===== src/rtl/vend_pkg.sv =====
// Shared types and constants for the coin-vending sequencing controller.
package vend_pkg;

    typedef enum logic [1:0] {
        IDLE   = 2'd0,
        VEND1  = 2'd1,
        VEND2  = 2'd2,
        CHANGE = 2'd3
    } state_t;

    // Coin values in nickel units
    localparam int unsigned NIC_VAL = 1;
    localparam int unsigned DIM_VAL = 2;

    // Default sizing and pricing
    localparam int unsigned DEF_CREDIT_W = 4;
    localparam int unsigned DEF_PRICE1   = 3;
    localparam int unsigned DEF_PRICE2   = 4;
    localparam int unsigned DEF_CHG_GAP  = 4;

endpackage


===== src/rtl/vend_if.sv =====
// Front-panel inputs and actuator outputs of the vending controller.
interface vend_if
    import vend_pkg::*;
#(
    parameter int unsigned CREDIT_W = DEF_CREDIT_W
);
    logic                nic;
    logic                dim;
    logic                obj1;
    logic                obj2;
    logic                ch;
    logic [CREDIT_W-1:0] credit;
    logic                vend1;
    logic                vend2;
    logic                chg;
    logic                rej;
    logic                busy;

    modport master (
        output nic, dim, obj1, obj2, ch,
        input  credit, vend1, vend2, chg, rej, busy
    );

    modport slave (
        input  nic, dim, obj1, obj2, ch,
        output credit, vend1, vend2, chg, rej, busy
    );
endinterface


===== src/rtl/vend_edge_det.sv =====
// One-bit rising-edge detector; prev follows the input every cycle,
// including during reset, so a level held through reset gives no edge.
module edge_det (
    input  logic clk,
    input  logic rst,
    input  logic din,
    output logic rise_c
);
    logic prev;

    // Track previous input level (reset loads the live input value)
    always_ff @(posedge clk) begin
        prev <= din;
    end

    assign rise_c = din & ~prev & ~rst;
endmodule


===== src/rtl/vend_ctrl.sv =====
// Coin-vending sequencing controller: credit keeping, product arbitration,
// dispense strobes and paced change return.
module vend_ctrl
    import vend_pkg::*;
#(
    parameter int unsigned CREDIT_W = DEF_CREDIT_W,
    parameter int unsigned PRICE1   = DEF_PRICE1,
    parameter int unsigned PRICE2   = DEF_PRICE2,
    parameter int unsigned CHG_GAP  = DEF_CHG_GAP
) (
    input  logic  clk,
    input  logic  rst,
    vend_if.slave bus
);
    localparam int unsigned GAP_W      = $clog2(CHG_GAP);
    localparam int unsigned SUM_W      = CREDIT_W + 1;
    localparam int unsigned CREDIT_MAX = (1 << CREDIT_W) - 1;

    logic nic_e, dim_e, obj1_e, obj2_e, ch_e, coin_e;

    edge_det u_nic  (.clk(clk), .rst(rst), .din(bus.nic),  .rise_c(nic_e));
    edge_det u_dim  (.clk(clk), .rst(rst), .din(bus.dim),  .rise_c(dim_e));
    edge_det u_obj1 (.clk(clk), .rst(rst), .din(bus.obj1), .rise_c(obj1_e));
    edge_det u_obj2 (.clk(clk), .rst(rst), .din(bus.obj2), .rise_c(obj2_e));
    edge_det u_ch   (.clk(clk), .rst(rst), .din(bus.ch),   .rise_c(ch_e));

    state_t              state, state_n;
    logic [CREDIT_W-1:0] credit_q, credit_n;
    logic [GAP_W-1:0]    gap_q, gap_n;
    logic                rej_n;
    logic                vend1_q, vend2_q, chg_q, rej_q, busy_q;
    logic [SUM_W-1:0]    coin_val, sum;

    // Coin value of this cycle's edges and the widened candidate balance
    always_comb begin
        coin_e   = nic_e | dim_e;
        coin_val = SUM_W'(nic_e ? NIC_VAL : 0) + SUM_W'(dim_e ? DIM_VAL : 0);
        sum      = {1'b0, credit_q} + coin_val;
    end

    // Next-state, credit and refusal decode
    always_comb begin
        state_n  = state;
        credit_n = credit_q;
        gap_n    = gap_q;
        rej_n    = 1'b0;
        case (state)
            IDLE: begin
                gap_n = '0;
                if (ch_e && credit_q != '0) begin
                    state_n = CHANGE;
                end else if (obj1_e && credit_q >= CREDIT_W'(PRICE1)) begin
                    state_n  = VEND1;
                    credit_n = credit_q - CREDIT_W'(PRICE1);
                end else if (obj2_e && credit_q >= CREDIT_W'(PRICE2)) begin
                    state_n  = VEND2;
                    credit_n = credit_q - CREDIT_W'(PRICE2);
                end
                // Coins are refused when leaving IDLE or when the sum would overflow
                if (coin_e) begin
                    if (state_n != IDLE || sum > SUM_W'(CREDIT_MAX)) begin
                        rej_n = 1'b1;
                    end else begin
                        credit_n = sum[CREDIT_W-1:0];
                    end
                end
            end
            VEND1, VEND2: begin
                state_n = IDLE;
                rej_n   = coin_e;
            end
            CHANGE: begin
                rej_n = coin_e;
                gap_n = (gap_q == GAP_W'(CHG_GAP - 1)) ? '0 : gap_q + GAP_W'(1);
                if (gap_q == '0) begin
                    credit_n = credit_q - CREDIT_W'(1);
                    if (credit_q == CREDIT_W'(1)) begin
                        state_n = IDLE;
                        gap_n   = '0;
                    end
                end
            end
            default: begin
                state_n = IDLE;
                gap_n   = '0;
            end
        endcase
    end

    // State, credit and registered strobes
    always_ff @(posedge clk) begin
        if (rst) begin
            state    <= IDLE;
            credit_q <= '0;
            gap_q    <= '0;
            vend1_q  <= 1'b0;
            vend2_q  <= 1'b0;
            chg_q    <= 1'b0;
            rej_q    <= 1'b0;
            busy_q   <= 1'b0;
        end else begin
            state    <= state_n;
            credit_q <= credit_n;
            gap_q    <= gap_n;
            vend1_q  <= (state_n == VEND1);
            vend2_q  <= (state_n == VEND2);
            chg_q    <= (state_n == CHANGE) && (gap_n == '0);
            rej_q    <= rej_n;
            busy_q   <= (state_n != IDLE);
        end
    end

    assign bus.credit = credit_q;
    assign bus.vend1  = vend1_q;
    assign bus.vend2  = vend2_q;
    assign bus.chg    = chg_q;
    assign bus.rej    = rej_q;
    assign bus.busy   = busy_q;
endmodule

===== src/flat_wrapper.sv =====
// flat-port wrapper written by rule: the top's interface ports become plain ports
module vend_ctrl_flat import vend_pkg::*;
#(
    parameter int unsigned CREDIT_W = DEF_CREDIT_W,
    parameter int unsigned PRICE1   = DEF_PRICE1,
    parameter int unsigned PRICE2   = DEF_PRICE2,
    parameter int unsigned CHG_GAP  = DEF_CHG_GAP
)
  (clk, rst, bus_nic, bus_dim, bus_obj1, bus_obj2, bus_ch, bus_credit, bus_vend1, bus_vend2, bus_chg, bus_rej, bus_busy);
  vend_if #(.CREDIT_W(CREDIT_W)) bus_i ();
  input  logic clk;
  input  logic rst;
  input wire logic [$bits(bus_i.nic)-1:0] bus_nic;
  input wire logic [$bits(bus_i.dim)-1:0] bus_dim;
  input wire logic [$bits(bus_i.obj1)-1:0] bus_obj1;
  input wire logic [$bits(bus_i.obj2)-1:0] bus_obj2;
  input wire logic [$bits(bus_i.ch)-1:0] bus_ch;
  output wire logic [$bits(bus_i.credit)-1:0] bus_credit;
  output wire logic [$bits(bus_i.vend1)-1:0] bus_vend1;
  output wire logic [$bits(bus_i.vend2)-1:0] bus_vend2;
  output wire logic [$bits(bus_i.chg)-1:0] bus_chg;
  output wire logic [$bits(bus_i.rej)-1:0] bus_rej;
  output wire logic [$bits(bus_i.busy)-1:0] bus_busy;
  assign bus_i.nic = bus_nic;
  assign bus_i.dim = bus_dim;
  assign bus_i.obj1 = bus_obj1;
  assign bus_i.obj2 = bus_obj2;
  assign bus_i.ch = bus_ch;
  assign bus_credit = bus_i.credit;
  assign bus_vend1 = bus_i.vend1;
  assign bus_vend2 = bus_i.vend2;
  assign bus_chg = bus_i.chg;
  assign bus_rej = bus_i.rej;
  assign bus_busy = bus_i.busy;
  vend_ctrl #(.CREDIT_W(CREDIT_W), .PRICE1(PRICE1), .PRICE2(PRICE2), .CHG_GAP(CHG_GAP)) u_core (.clk(clk), .rst(rst), .bus(bus_i));
endmodule

===== config.mk =====
export PLATFORM = asap7
export DESIGN_NAME = vend_ctrl_flat
export DESIGN_NICKNAME = d
export VERILOG_FILES = /design/src/rtl/vend_pkg.sv /design/src/rtl/vend_if.sv /design/src/rtl/vend_edge_det.sv /design/src/rtl/vend_ctrl.sv /design/src/flat_wrapper.sv
export SDC_FILE = /design/constraint.sdc
export NUM_CORES = 1
export LEC_CHECK = 0
export BUFFER_PORTS_ARGS = -buffer_cell BUFx2_ASAP7_75t_R
export CORE_MARGIN = 1.5
export CORE_UTILIZATION = 30
export CORNER = BC
export CTS_CLUSTER_SIZE = 16
export DETAILED_ROUTE_END_ITERATION = 6
export MAX_ROUTING_LAYER = M5
export PLACE_DENSITY = 0.58
export SLEW_MARGIN = 0
export SYNTH_ARGS = -nofsm -noshare
export SYNTH_HDL_FRONTEND = slang
export SYNTH_SLANG_ARGS = --single-unit

===== constraint.sdc =====
# times in ps, capacitances in fF
create_clock -name clk -period 340 [get_ports clk]
set_input_delay 34 -clock clk [delete_from_list [all_inputs] [get_ports clk]]
set_output_delay 34 -clock clk [all_outputs]
set_load 10 [all_outputs]

==> results of run 1 <==
-- path summary, 6_finish.rpt --
path,startpoint,endpoint,depth (start not counted)
hold reg to reg,u_core.state[1]$_SDFF_PP0_,u_core.gap_q[1]$_SDFF_PP0_,2
setup / recovery,u_core.bus.credit[0]$_SDFFE_PP0P_,u_core.bus.credit[1]$_SDFFE_PP0P_,8
hold / removal,bus_ch,u_core.u_ch.prev$_DFF_P_,2
setup reg to reg,u_core.bus.credit[0]$_SDFFE_PP0P_,u_core.bus.credit[1]$_SDFFE_PP0P_,8
-- state kept, by name, summed over array words and instances, names as in the netlist --
register	flops
u_core.bus.credit	4
u_core.gap_q	2
u_core.state	2
u_core.bus.busy	1
u_core.bus.chg	1
u_core.bus.rej	1
u_core.bus.vend1	1
u_core.bus.vend2	1
u_core.u_ch.prev	1
u_core.u_dim.prev	1
u_core.u_nic.prev	1
u_core.u_obj1.prev	1
u_core.u_obj2.prev	1
-- through the flow --
stage	hold slack [ps]	area, um2	util (%)	cells
floorplan	24.8	16.0	-	131
global placement	36.8	17.9	35.1	192
detailed placement	37.0	17.9	35.1	192
CTS	9.35	18.6	36.4	201
global route	8.43	18.6	36.4	201
finish	9.70	18.6	36.4	201
-- layer usage --
metal,global-route usage [%],up-vias
M1,-,472
M2,7.68,588
M3,6.31,47
M4,1.12,7
M5,1.31,0
M6,-,0
M7,-,-
-- where the power goes --
part           internal, mW  total (mW)  switching (mW)
clock                0.0191      0.0453          0.0262
combinational        0.0792       0.175          0.0960
sequential           0.0994       0.122          0.0222
-- cells by family after synthesis --
family          after synthesis
fa+ha+maj                     1
buf+inv                      26
xor+xnor                      4
flops                        18
simple gates                 56
compound gates               26
-- repair_timing --
action	4_1_cts	5_1_grt
hold endpoints to repair	5	0
setup endpoints to repair	0	0
hold buffers	5	0
-- layout make-up --
class	count	area share [%]
multi-input combinational	87	49.3
tap	52	8.13
clock buffer	4	1.80
sequential	18	28.1
timing repair buffer	20	7.82
inverter	20	4.77
-- synthesized netlist by cell type (2+ instances only) --
library cell,number,share of area [%]
INVx1,19,5.2
DFFHQNx1,18,33
AO21x1,10,5.5
NAND2x1,10,5.5
AND2x2,8,4.4
NOR2x1,8,4.4
OR3x1,8,4.4
AND3x1,6,3.3
OA211x2,4,2.9
OAI21x1,4,2.9
AND4x1,3,1.9
AOI21x1,3,2.2
BUFx6f,3,2.7
AND3x2,2,1.3
BUFx2,2,0.91
OA21x2,2,1.3
OR2x2,2,1.1
OR5x1,2,1.5
XNOR2x2,2,2.0
-- worst max-delay path: stages, from the launching register on --
cell and delay (ps):
DFFHQNx1 64, OR3x1 32, FAx1 27, INVx1 10, OR3x4 34, AND5x2 28, OAI21x1 20, OR3x1 14
AND3x2 19
-- cell usage in the layout, fill, tap and decap left out, drive strengths merged, types with 2 or more instances in the layout --
master / n
AND2: 8
AND3: 8
AND4: 4
AO21: 11
AOI21: 3
BUF: 24
DFFHQN: 18
INV: 20
NAND2: 10
NOR2: 8
OA21: 2
OA211: 4
OAI21: 4
OR2: 2
OR3: 9
OR4: 2
OR5: 2
XNOR2: 3
==> run_results.csv, run 1 <==
group,metric,value,unit
floorplanning,io_pins,16,
sta,fin_tns_setup,0,ps
synthesis,ys.flop_type,"DFFHQNx1",
routing,wl_m4,19,um
sta,slew_violations,0,
synthesis,ys_warn_count,1,
routing,wire_per_inst,1.46,um
cts,max-clock-path-buffers,2,
global_routing,grt_max_degree,12,
critical_path,start_kind,"flop",
sta,hold_violations,0,
floorplanning,die_h,10.3,um
routing,dr.pass1.iters,2,
sta,slew_headroom,76.2,%
finish,nFillCells,237,
floorplanning,initial_core_util,31.3,%
finish,num_antenna_cells,0,
synthesis,synth_cell_types,34,
synthesis,synth_compound_area_share,17.8,%
place,io_buffer_count,15,
synthesis,synthAdderAreaFrac,1.28,%
routing,drtAntennaViolNets,0,
finish,drive_gt1_share,34.9,%
routing,drt_iter0_markers,20,
synthesis,syn_inst,131,
synthesis,synth_comb_area_leader,"simple AND/OR/NAND/NOR gates",
sta,max_freq,3880,MHz
run,drv_cap,0,
sta,clock_skew,3.30,ps
synthesis,syn_nets,139,
sta,period_share,75.8,%
finish,area_delta_synth_final,16.5,%
cts,clk_pin_slew,25,ps
finish,final-seq-area,5.25,um2
global_routing,grt_pass1_vias,1026,
place,place_hpwl,229,um
critical_path,worstPathArrival,284,ps
sta,rsz0062_at_grt,"false",
synthesis,synth_async_sr_flop_share,0,%
power_and_ir_drop,power.total,0.342,mW
routing,drc,0,
critical_path,rrSetupSlack,82,ps
synthesis,yosys_register_bits,18,
critical_path,end_kind,"flop",
cts,cts_sinks,18,
cts,cts_tree,"done",
place,pre_cts_slack,56.6,ps
power_and_ir_drop,leakagePower,11.5,nW
cts,postCtsSetupRepairBufs,0,
sta,min_period,258,ps
finish,multi_input_area,9.20,um2
synthesis,synth-simple-area-share,34.3,%
power_and_ir_drop,ir_drop,0.00264,V
critical_path,critPathRequiredTime,366,ps
floorplanning,fp.dieW,10.3,um
cts,h-tree-depth,1,
cts,insertion_delay,34,ps
synthesis,syn_avg_cell_area,0.122,um2
routing,wl,293,um
floorplanning,coreArea,51.2,um2
synthesis,ys_seq_area_share,32.8,%
finish,finalNetCount,158,
sta,setup_ws,82.3,ps
min_path,hp-class,"input port to flop",
place,gp_congestion,0.514,
power_and_ir_drop,power_density,18300,mW/mm2
global_routing,grtUsageTotal,4.39,%
floorplanning,dieArea,106,um2
synthesis,syn_area,16.0,um2
critical_path,critPathKind,"flop to flop",
routing,dr_wl_m3,137,um
routing,vias_per_cell,5.54,
routing,vias,1114,
global_routing,gr-total-overflow,0,
run_status,run_status,"completed",
synthesis,synth_xor_xnor_area_share,4.10,%
routing,highest_layer,"M5",
cts,cts-root-buf,"BUFx2",
cts,cts-buffers-inserted,3,
floorplanning,rows,26,
critical_path,cp_max_fo,10,
routing,drt-m2-wl,126,um
sta,setup_viol,0,
cts,cts_resized,0,
sta,worst_slew_pin_slew,76.1,ps
global_routing,grt_pass1_wl,466,um
No activity file was read; power rests on OpenSTA's default activity.
==> run 2: changes to the inputs <==
- ABC_AREA: default -> 1
- PLACE_DENSITY: 0.58 -> 0.59
- clock period: 340 -> 210 ps (I/O delays scaled with it)
==> run 2 against run 1 <==
Core utilization increased by 2.5 points. Hold slack got worse by 3.6 ps. Register-to-register slack got worse by 69 ps. Global-route usage increased by 0.18 points. Sequential cell count unchanged. Die area increased by 6.5%. Non-clock buffer count increased by 12. Count of clock-buffer cells in the layout unchanged. Critical path depth increased by 1. Combinational power increased by 57%. Synthesized cell count increased by 7.6%.
==> run_results.csv, run 2 <==
group,metric,value,unit
floorplanning,rows,27,
sta,setup_viol,0,
routing,drt-m2-wl,131,um
routing,wl_m4,15,um
synthesis,yosysMostFrequentCell,"INVx1",
power_and_ir_drop,leakagePower,14.5,nW
sta,slew_headroom,82.5,%
routing,wire_per_inst,1.30,um
finish,area_delta_synth_final,23.7,%
floorplanning,dieArea,113,um2
routing,drtAntennaViolNets,0,
synthesis,syn_avg_cell_area,0.124,um2
critical_path,start_kind,"flop",
sta,min_period,197,ps
synthesis,synth_top_area_cell,"DFFHQNx1",
cts,insertion_delay,34,ps
global_routing,gr-total-overflow,0,
power_and_ir_drop,power_density,24000,mW/mm2
synthesis,ys_seq_area_share,30.0,%
power_and_ir_drop,ir_drop,0.00437,V
sta,period_share,93.8,%
routing,dr.pass1.iters,2,
critical_path,worstPathArrival,226,ps
sta,max_freq,5080,MHz
finish,drive_gt1_share,45.5,%
cts,cts-buffers-inserted,3,
finish,final_cell_mix,"BUFx2 (28), INVx1 (19), DFFHQNx1 (17)",
critical_path,cp_max_fo,5,
cts,h-tree-depth,1,
place,place_hpwl,243,um
cts,cts-root-buf,"BUFx2",
synthesis,yosys-top-cells-area,"DFFHQNx1 (30%), NOR2x1 (7.0%), AND2x2 (6.5%)",
critical_path,end_kind,"flop",
place,gp_congestion,0.556,
routing,dr_wl_m3,147,um
cts,max-clock-path-buffers,2,
floorplanning,initial_core_util,31.5,%
global_routing,grt_pass1_wl,506,um
finish,final_common_cell,"BUFx2",
finish,fin_util,39.0,%
critical_path,critPathKind,"flop to flop",
finish,largest_reg_flops,4,
critical_path,worstPathCellList,"NOR2x1 -> NOR2x2 -> OAI22x1 -> NOR2x1 -> AOI21x1 -> AOI21x1 -> INVx2 -> NOR2x2 -> NOR2x2",
sta,fin_tns_setup,0,ps
sta,rsz0062_at_grt,"false",
synthesis,ys_warn_count,1,
synthesis,syn_area,17.5,um2
sta,hold_slack,6.10,ps
run_status,run_status,"completed",
place,io_buffer_count,15,
run,drv_cap,0,
synthesis,ys.flop_type,"DFFHQNx1",
routing,vias_per_cell,5.18,
synthesis,syn_nets,149,
finish,nFillCells,300,
floorplanning,die_h,10.6,um
critical_path,cp_slowest_cell,"DFFHQNx1",
cts,cts_tree,"done",
floorplanning,coreArea,55.5,um2
min_path,hp-class,"input port to flop",
routing,vias,1192,
finish,num_antenna_cells,0,
sta,clock_skew,3.01,ps
synthesis,syn_inst,141,
global_routing,grt_max_degree,11,
global_routing,grt_pass1_vias,1187,
sta,hold_violations,0,
critical_path,path_common_cell,"NOR2x2",
synthesis,synth_top_area_share,30.0,%
synthesis,yosys_register_bits,18,
cts,cts_sinks,18,
floorplanning,fp.dieW,10.6,um
critical_path,critPathRequiredTime,239,ps
routing,drc,0,
power_and_ir_drop,power.total,0.519,mW
finish,finalNetCount,185,
cts,clk_pin_slew,25,ps
critical_path,slowest_delay,60,ps
global_routing,grtUsageTotal,4.56,%
routing,wl,300,um
synthesis,synth_async_sr_flop_share,0,%
routing,drt_iter0_markers,7,
sta,worst_slew_pin_slew,55.8,ps
sta,slew_violations,0,
synthesis,ys_top_cells_by_count,"INVx1 (19), DFFHQNx1 (18), NOR2x1 (14)",
floorplanning,io_pins,16,
synthesis,synth_cell_types,24,
run 2: changes by cell type in the layout (fill, tap and decap cells not counted), moves of 6 or more:
cell / change
NOR2x1: +6
AOI21x1: +6
OR3x1: -8
NOR2x2: +7
BUFx3: +7
run 2: area by class of cell:
type,instances,area [um2],share of cell area (%)
Multi-Input combinational cell,96,10.7,49.6
Sequential cell,18,5.26,24.3
Timing Repair Buffer,32,2.43,11.3
Tap cell,54,1.57,7.28
Inverter,26,1.30,6.00
Clock buffer,4,0.335,1.55
run 2: cells by family (layout without fill, tap and decap cells):
family          after synthesis  in the layout  synth area share [%]
flops                        18             18                  30.0
xor+xnor                      5              5                  4.67
fa+ha+maj                     1              1                  1.17
buf+inv                      27             62                  8.75
compound gates               34             34                  20.8
simple gates                 56             56                  34.7
run 2: power by group:
part | switching, mW | total [mW] | internal [mW]
Combinational | 0.171 | 0.274 | 0.103
Sequential | 0.0189 | 0.171 | 0.152
Clock | 0.0434 | 0.0743 | 0.0309
run 2: worst paths after layout:
check,start,end,slack [ps],depth (start not counted)
min reg2reg,u_core.u_dim.prev$_DFF_P_,u_core.bus.rej$_SDFF_PP0_,53,2
max reg2reg,u_core.bus.credit[1]$_SDFFE_PP0P_,u_core.bus.credit[1]$_SDFFE_PP0P_,13,9
min,rst,u_core.bus.credit[2]$_SDFFE_PP0P_,6,3
max,u_core.bus.credit[1]$_SDFFE_PP0P_,u_core.bus.credit[1]$_SDFFE_PP0P_,13,9
run 2: worst max-delay path, delay by kind of cell (launching register included):
kind / cells / cell delay [ps]
flip-flops: 1 / 60
buffers and inverters: 1 / 9
AO/OA/AOI/OAI: 3 / 44
AND/OR/NAND/NOR: 5 / 75
run 2: what timing repair did:
action | in CTS | in global routing
setup buffers | 0 | 0
endpoints found under the hold margin | 5 | 0
hold buffers | 10 | 0
resized for setup | 0 | 0
run 2: routing by layer:
metal / global-route usage [%] / share of wire [%]
M5: 0.741 / 1.7
M3: 7.05 / 49
M2: 7.75 / 44
M7: - / 0
M4: 1.47 / 5.0
M6: - / 0
run 2: metrics by stage:
step	cell area, um2	cells	setup WS [ps]
after floorplan	17.6	141	1.02
after global placement	20.6	216	9.55
after detailed placement	20.6	216	7.96
after CTS	21.6	230	12.7
after global routing	21.6	230	5.17
final	21.6	230	13.1
==> run 3: changes to the inputs <==
==> constraint.sdc (replaced) <==
# times in ps, capacitances in fF
create_clock -name clk -period 210 [get_ports clk]
set_input_delay 10.5 -clock clk [delete_from_list [all_inputs] [get_ports clk]]
set_output_delay 10.5 -clock clk [all_outputs]
set_load 10 [all_outputs]
==> run 3 against run 2 <==
Sequential cell count did not move. Combinational power grew 1%. Maximum frequency increased by 0.78%. Sequential share of layout area is 0.48 points lower. Clock skew is 0.41 ps higher. Cell count rose by 2.6%. Sequential power about the same. Count of clock-buffer cells in the layout is the same. Core utilization is 0.79 points higher. Via count increased by 3.4%. Critical path depth up 1.
==> run_results.csv, run 3 (synthesis results as in run 2) <==
group,metric,value,unit
cts,clk_pin_slew,26,ps
critical_path,path_delay_family,"flip-flops",
sta,setup_viol,0,
global_routing,gr-total-overflow,0,
cts,cts-buffers-inserted,3,
finish,final_cell_mix,"BUFx2 (34), INVx1 (19), DFFHQNx1 (17)",
global_routing,grtUsageTotal,4.75,%
cts,postCtsSetupRepairBufs,0,
place,io_buffer_count,15,
critical_path,crit_buf_inv,3,
finish,largest_reg_flops,4,
finish,area_delta_synth_final,26.2,%
sta,min_period,195,ps
routing,dr.pass1.iters,2,
routing,wire_per_inst,1.33,um
sta,fin_tns_setup,0,ps
floorplanning,fp.dieW,10.6,um
finish,final_common_cell,"BUFx2",
routing,drtAntennaViolNets,0,
finish,finalNetCount,191,
routing,vias_per_cell,5.22,
place,gp_congestion,0.543,
routing,drt_iter0_markers,8,
cts,insertion_delay,35,ps
run,drv_cap,0,
critical_path,slowest_delay,58,ps
critical_path,r2r-end,"u_core.bus.credit[1]$_SDFFE_PP0P_",
cts,cts_sinks,18,
floorplanning,rows,27,
power_and_ir_drop,power_density,23700,mW/mm2
global_routing,grt_max_degree,11,
sta,rsz0062_at_grt,"false",
finish,num_antenna_cells,0,
cts,h-tree-depth,1,
place,place_area,20.6,um2
sta,slew_headroom,82.7,%
routing,wl,314,um
finish,fin_util,39.8,%
routing,drc,0,
critical_path,cp_max_fo,4,
critical_path,cp_num_cells,10,
floorplanning,die_h,10.6,um
place,place_hpwl,251,um
cts,cts-root-buf,"BUFx2",
finish,drive_gt1_share,47.3,%
min_path,hp-class,"input port to flop",
critical_path,critPathKind,"flop to flop",
floorplanning,dieArea,113,um2
critical_path,worstPathCellList,"INVx4 -> NAND2x1 -> FAx1 -> AND3x2 -> INVx1 -> AOI21x1 -> AOI21x1 -> INVx2 -> NOR2x2 -> NOR2x2",
global_routing,grt_pass1_vias,1235,
critical_path,worstPathArrival,222,ps
critical_path,rr_startpoint,"u_core.bus.credit[0]$_SDFFE_PP0P_",
routing,vias,1233,
critical_path,crit_end,"u_core.bus.credit[1]$_SDFFE_PP0P_",
global_routing,grt_pass1_wl,528,um
critical_path,end_kind,"flop",
cts,max-clock-path-buffers,2,
critical_path,cp_slowest_cell,"DFFHQNx2",
critical_path,ff2ff_path_depth,10,
critical_path,start_kind,"flop",
power_and_ir_drop,leakagePower,14.8,nW
floorplanning,io_pins,16,
sta,clock_skew,3.42,ps
sta,worst_slew_pin_slew,55.2,ps
sta,max_freq,5120,MHz
run_status,run_status,"completed",
power_and_ir_drop,ir_drop,0.00437,V
power_and_ir_drop,power.total,0.523,mW
sta,period_share,93.1,%
sta,slew_violations,0,
finish,fin_area,22.1,um2
floorplanning,initial_core_util,31.5,%
floorplanning,coreArea,55.5,um2
critical_path,critPathRequiredTime,237,ps
sta,hold_violations,0,
critical_path,crit_start,"u_core.bus.credit[0]$_SDFFE_PP0P_",
cts,cts_tree,"done",
sta,hold_slack,2.56,ps
critical_path,rrSetupSlack,15,ps
[run 3: cell count changes in the layout (fill, tap and decap cells not counted), sizes merged]
cell	delta
BUF	+6
[run 3: how the worst min path moves through the flow]
stage                   from                          to  cells after the start
global placement     bus_nic   u_core.u_nic.prev$_DFF_P_                      1
finish              bus_obj1  u_core.u_obj1.prev$_DFF_P_                      3
floorplan             bus_ch    u_core.u_ch.prev$_DFF_P_                      0
detailed placement   bus_dim   u_core.u_dim.prev$_DFF_P_                      1
CTS                 bus_obj1  u_core.u_obj1.prev$_DFF_P_                      3
global route        bus_obj1  u_core.u_obj1.prev$_DFF_P_                      3
[run 3: worst min-delay path, delay by kind of cell]
family	cells	cell delay (ps)
buffers and inverters	3	39
[run 3: stage by stage]
stage / std cells / setup WS, ps
5_1_grt: 236 / 8.31
2_1_floorplan: 141 / 1.02
4_1_cts: 236 / 15.7
3_3_place_gp: 216 / 15.8
6_report: 236 / 14.6
3_5_place_dp: 216 / 13.2
[run 3: layout make-up]
| class | instances | area (um2) |
|---|---|---|
| clock buffer | 4 | 0.335 |
| fill | 312 | 33.4 |
| inverter | 26 | 1.30 |
| multi-input combinational | 96 | 10.7 |
| sequential | 18 | 5.26 |
| tap | 54 | 1.57 |
| timing repair buffer | 38 | 2.87 |
[run 3: power breakdown]
group          internal, mW  switching (mW)  total, mW  leakage [nW]
Sequential            0.152          0.0190      0.171          2.93
Combinational         0.105           0.172      0.278          11.6
Clock                0.0309          0.0434     0.0743         0.217
[run 3: timing repair]
action / in CTS / in global routing
hold buffers: 16 / 0
endpoints found under the hold margin: 8 / 0
resized for setup: 0 / 0
[run 3: layer usage]
| metal | track usage [%] | up-vias | wire length, um |
|---|---|---|---|
| M1 | - | 519 | - |
| M5 | 1.07 | 0 | 8 |
| M4 | 1.51 | 12 | 20 |
| M2 | 7.55 | 653 | 128 |
| M6 | - | 0 | 0 |
| M7 | - | - | 0 |
| M3 | 7.58 | 49 | 157 |
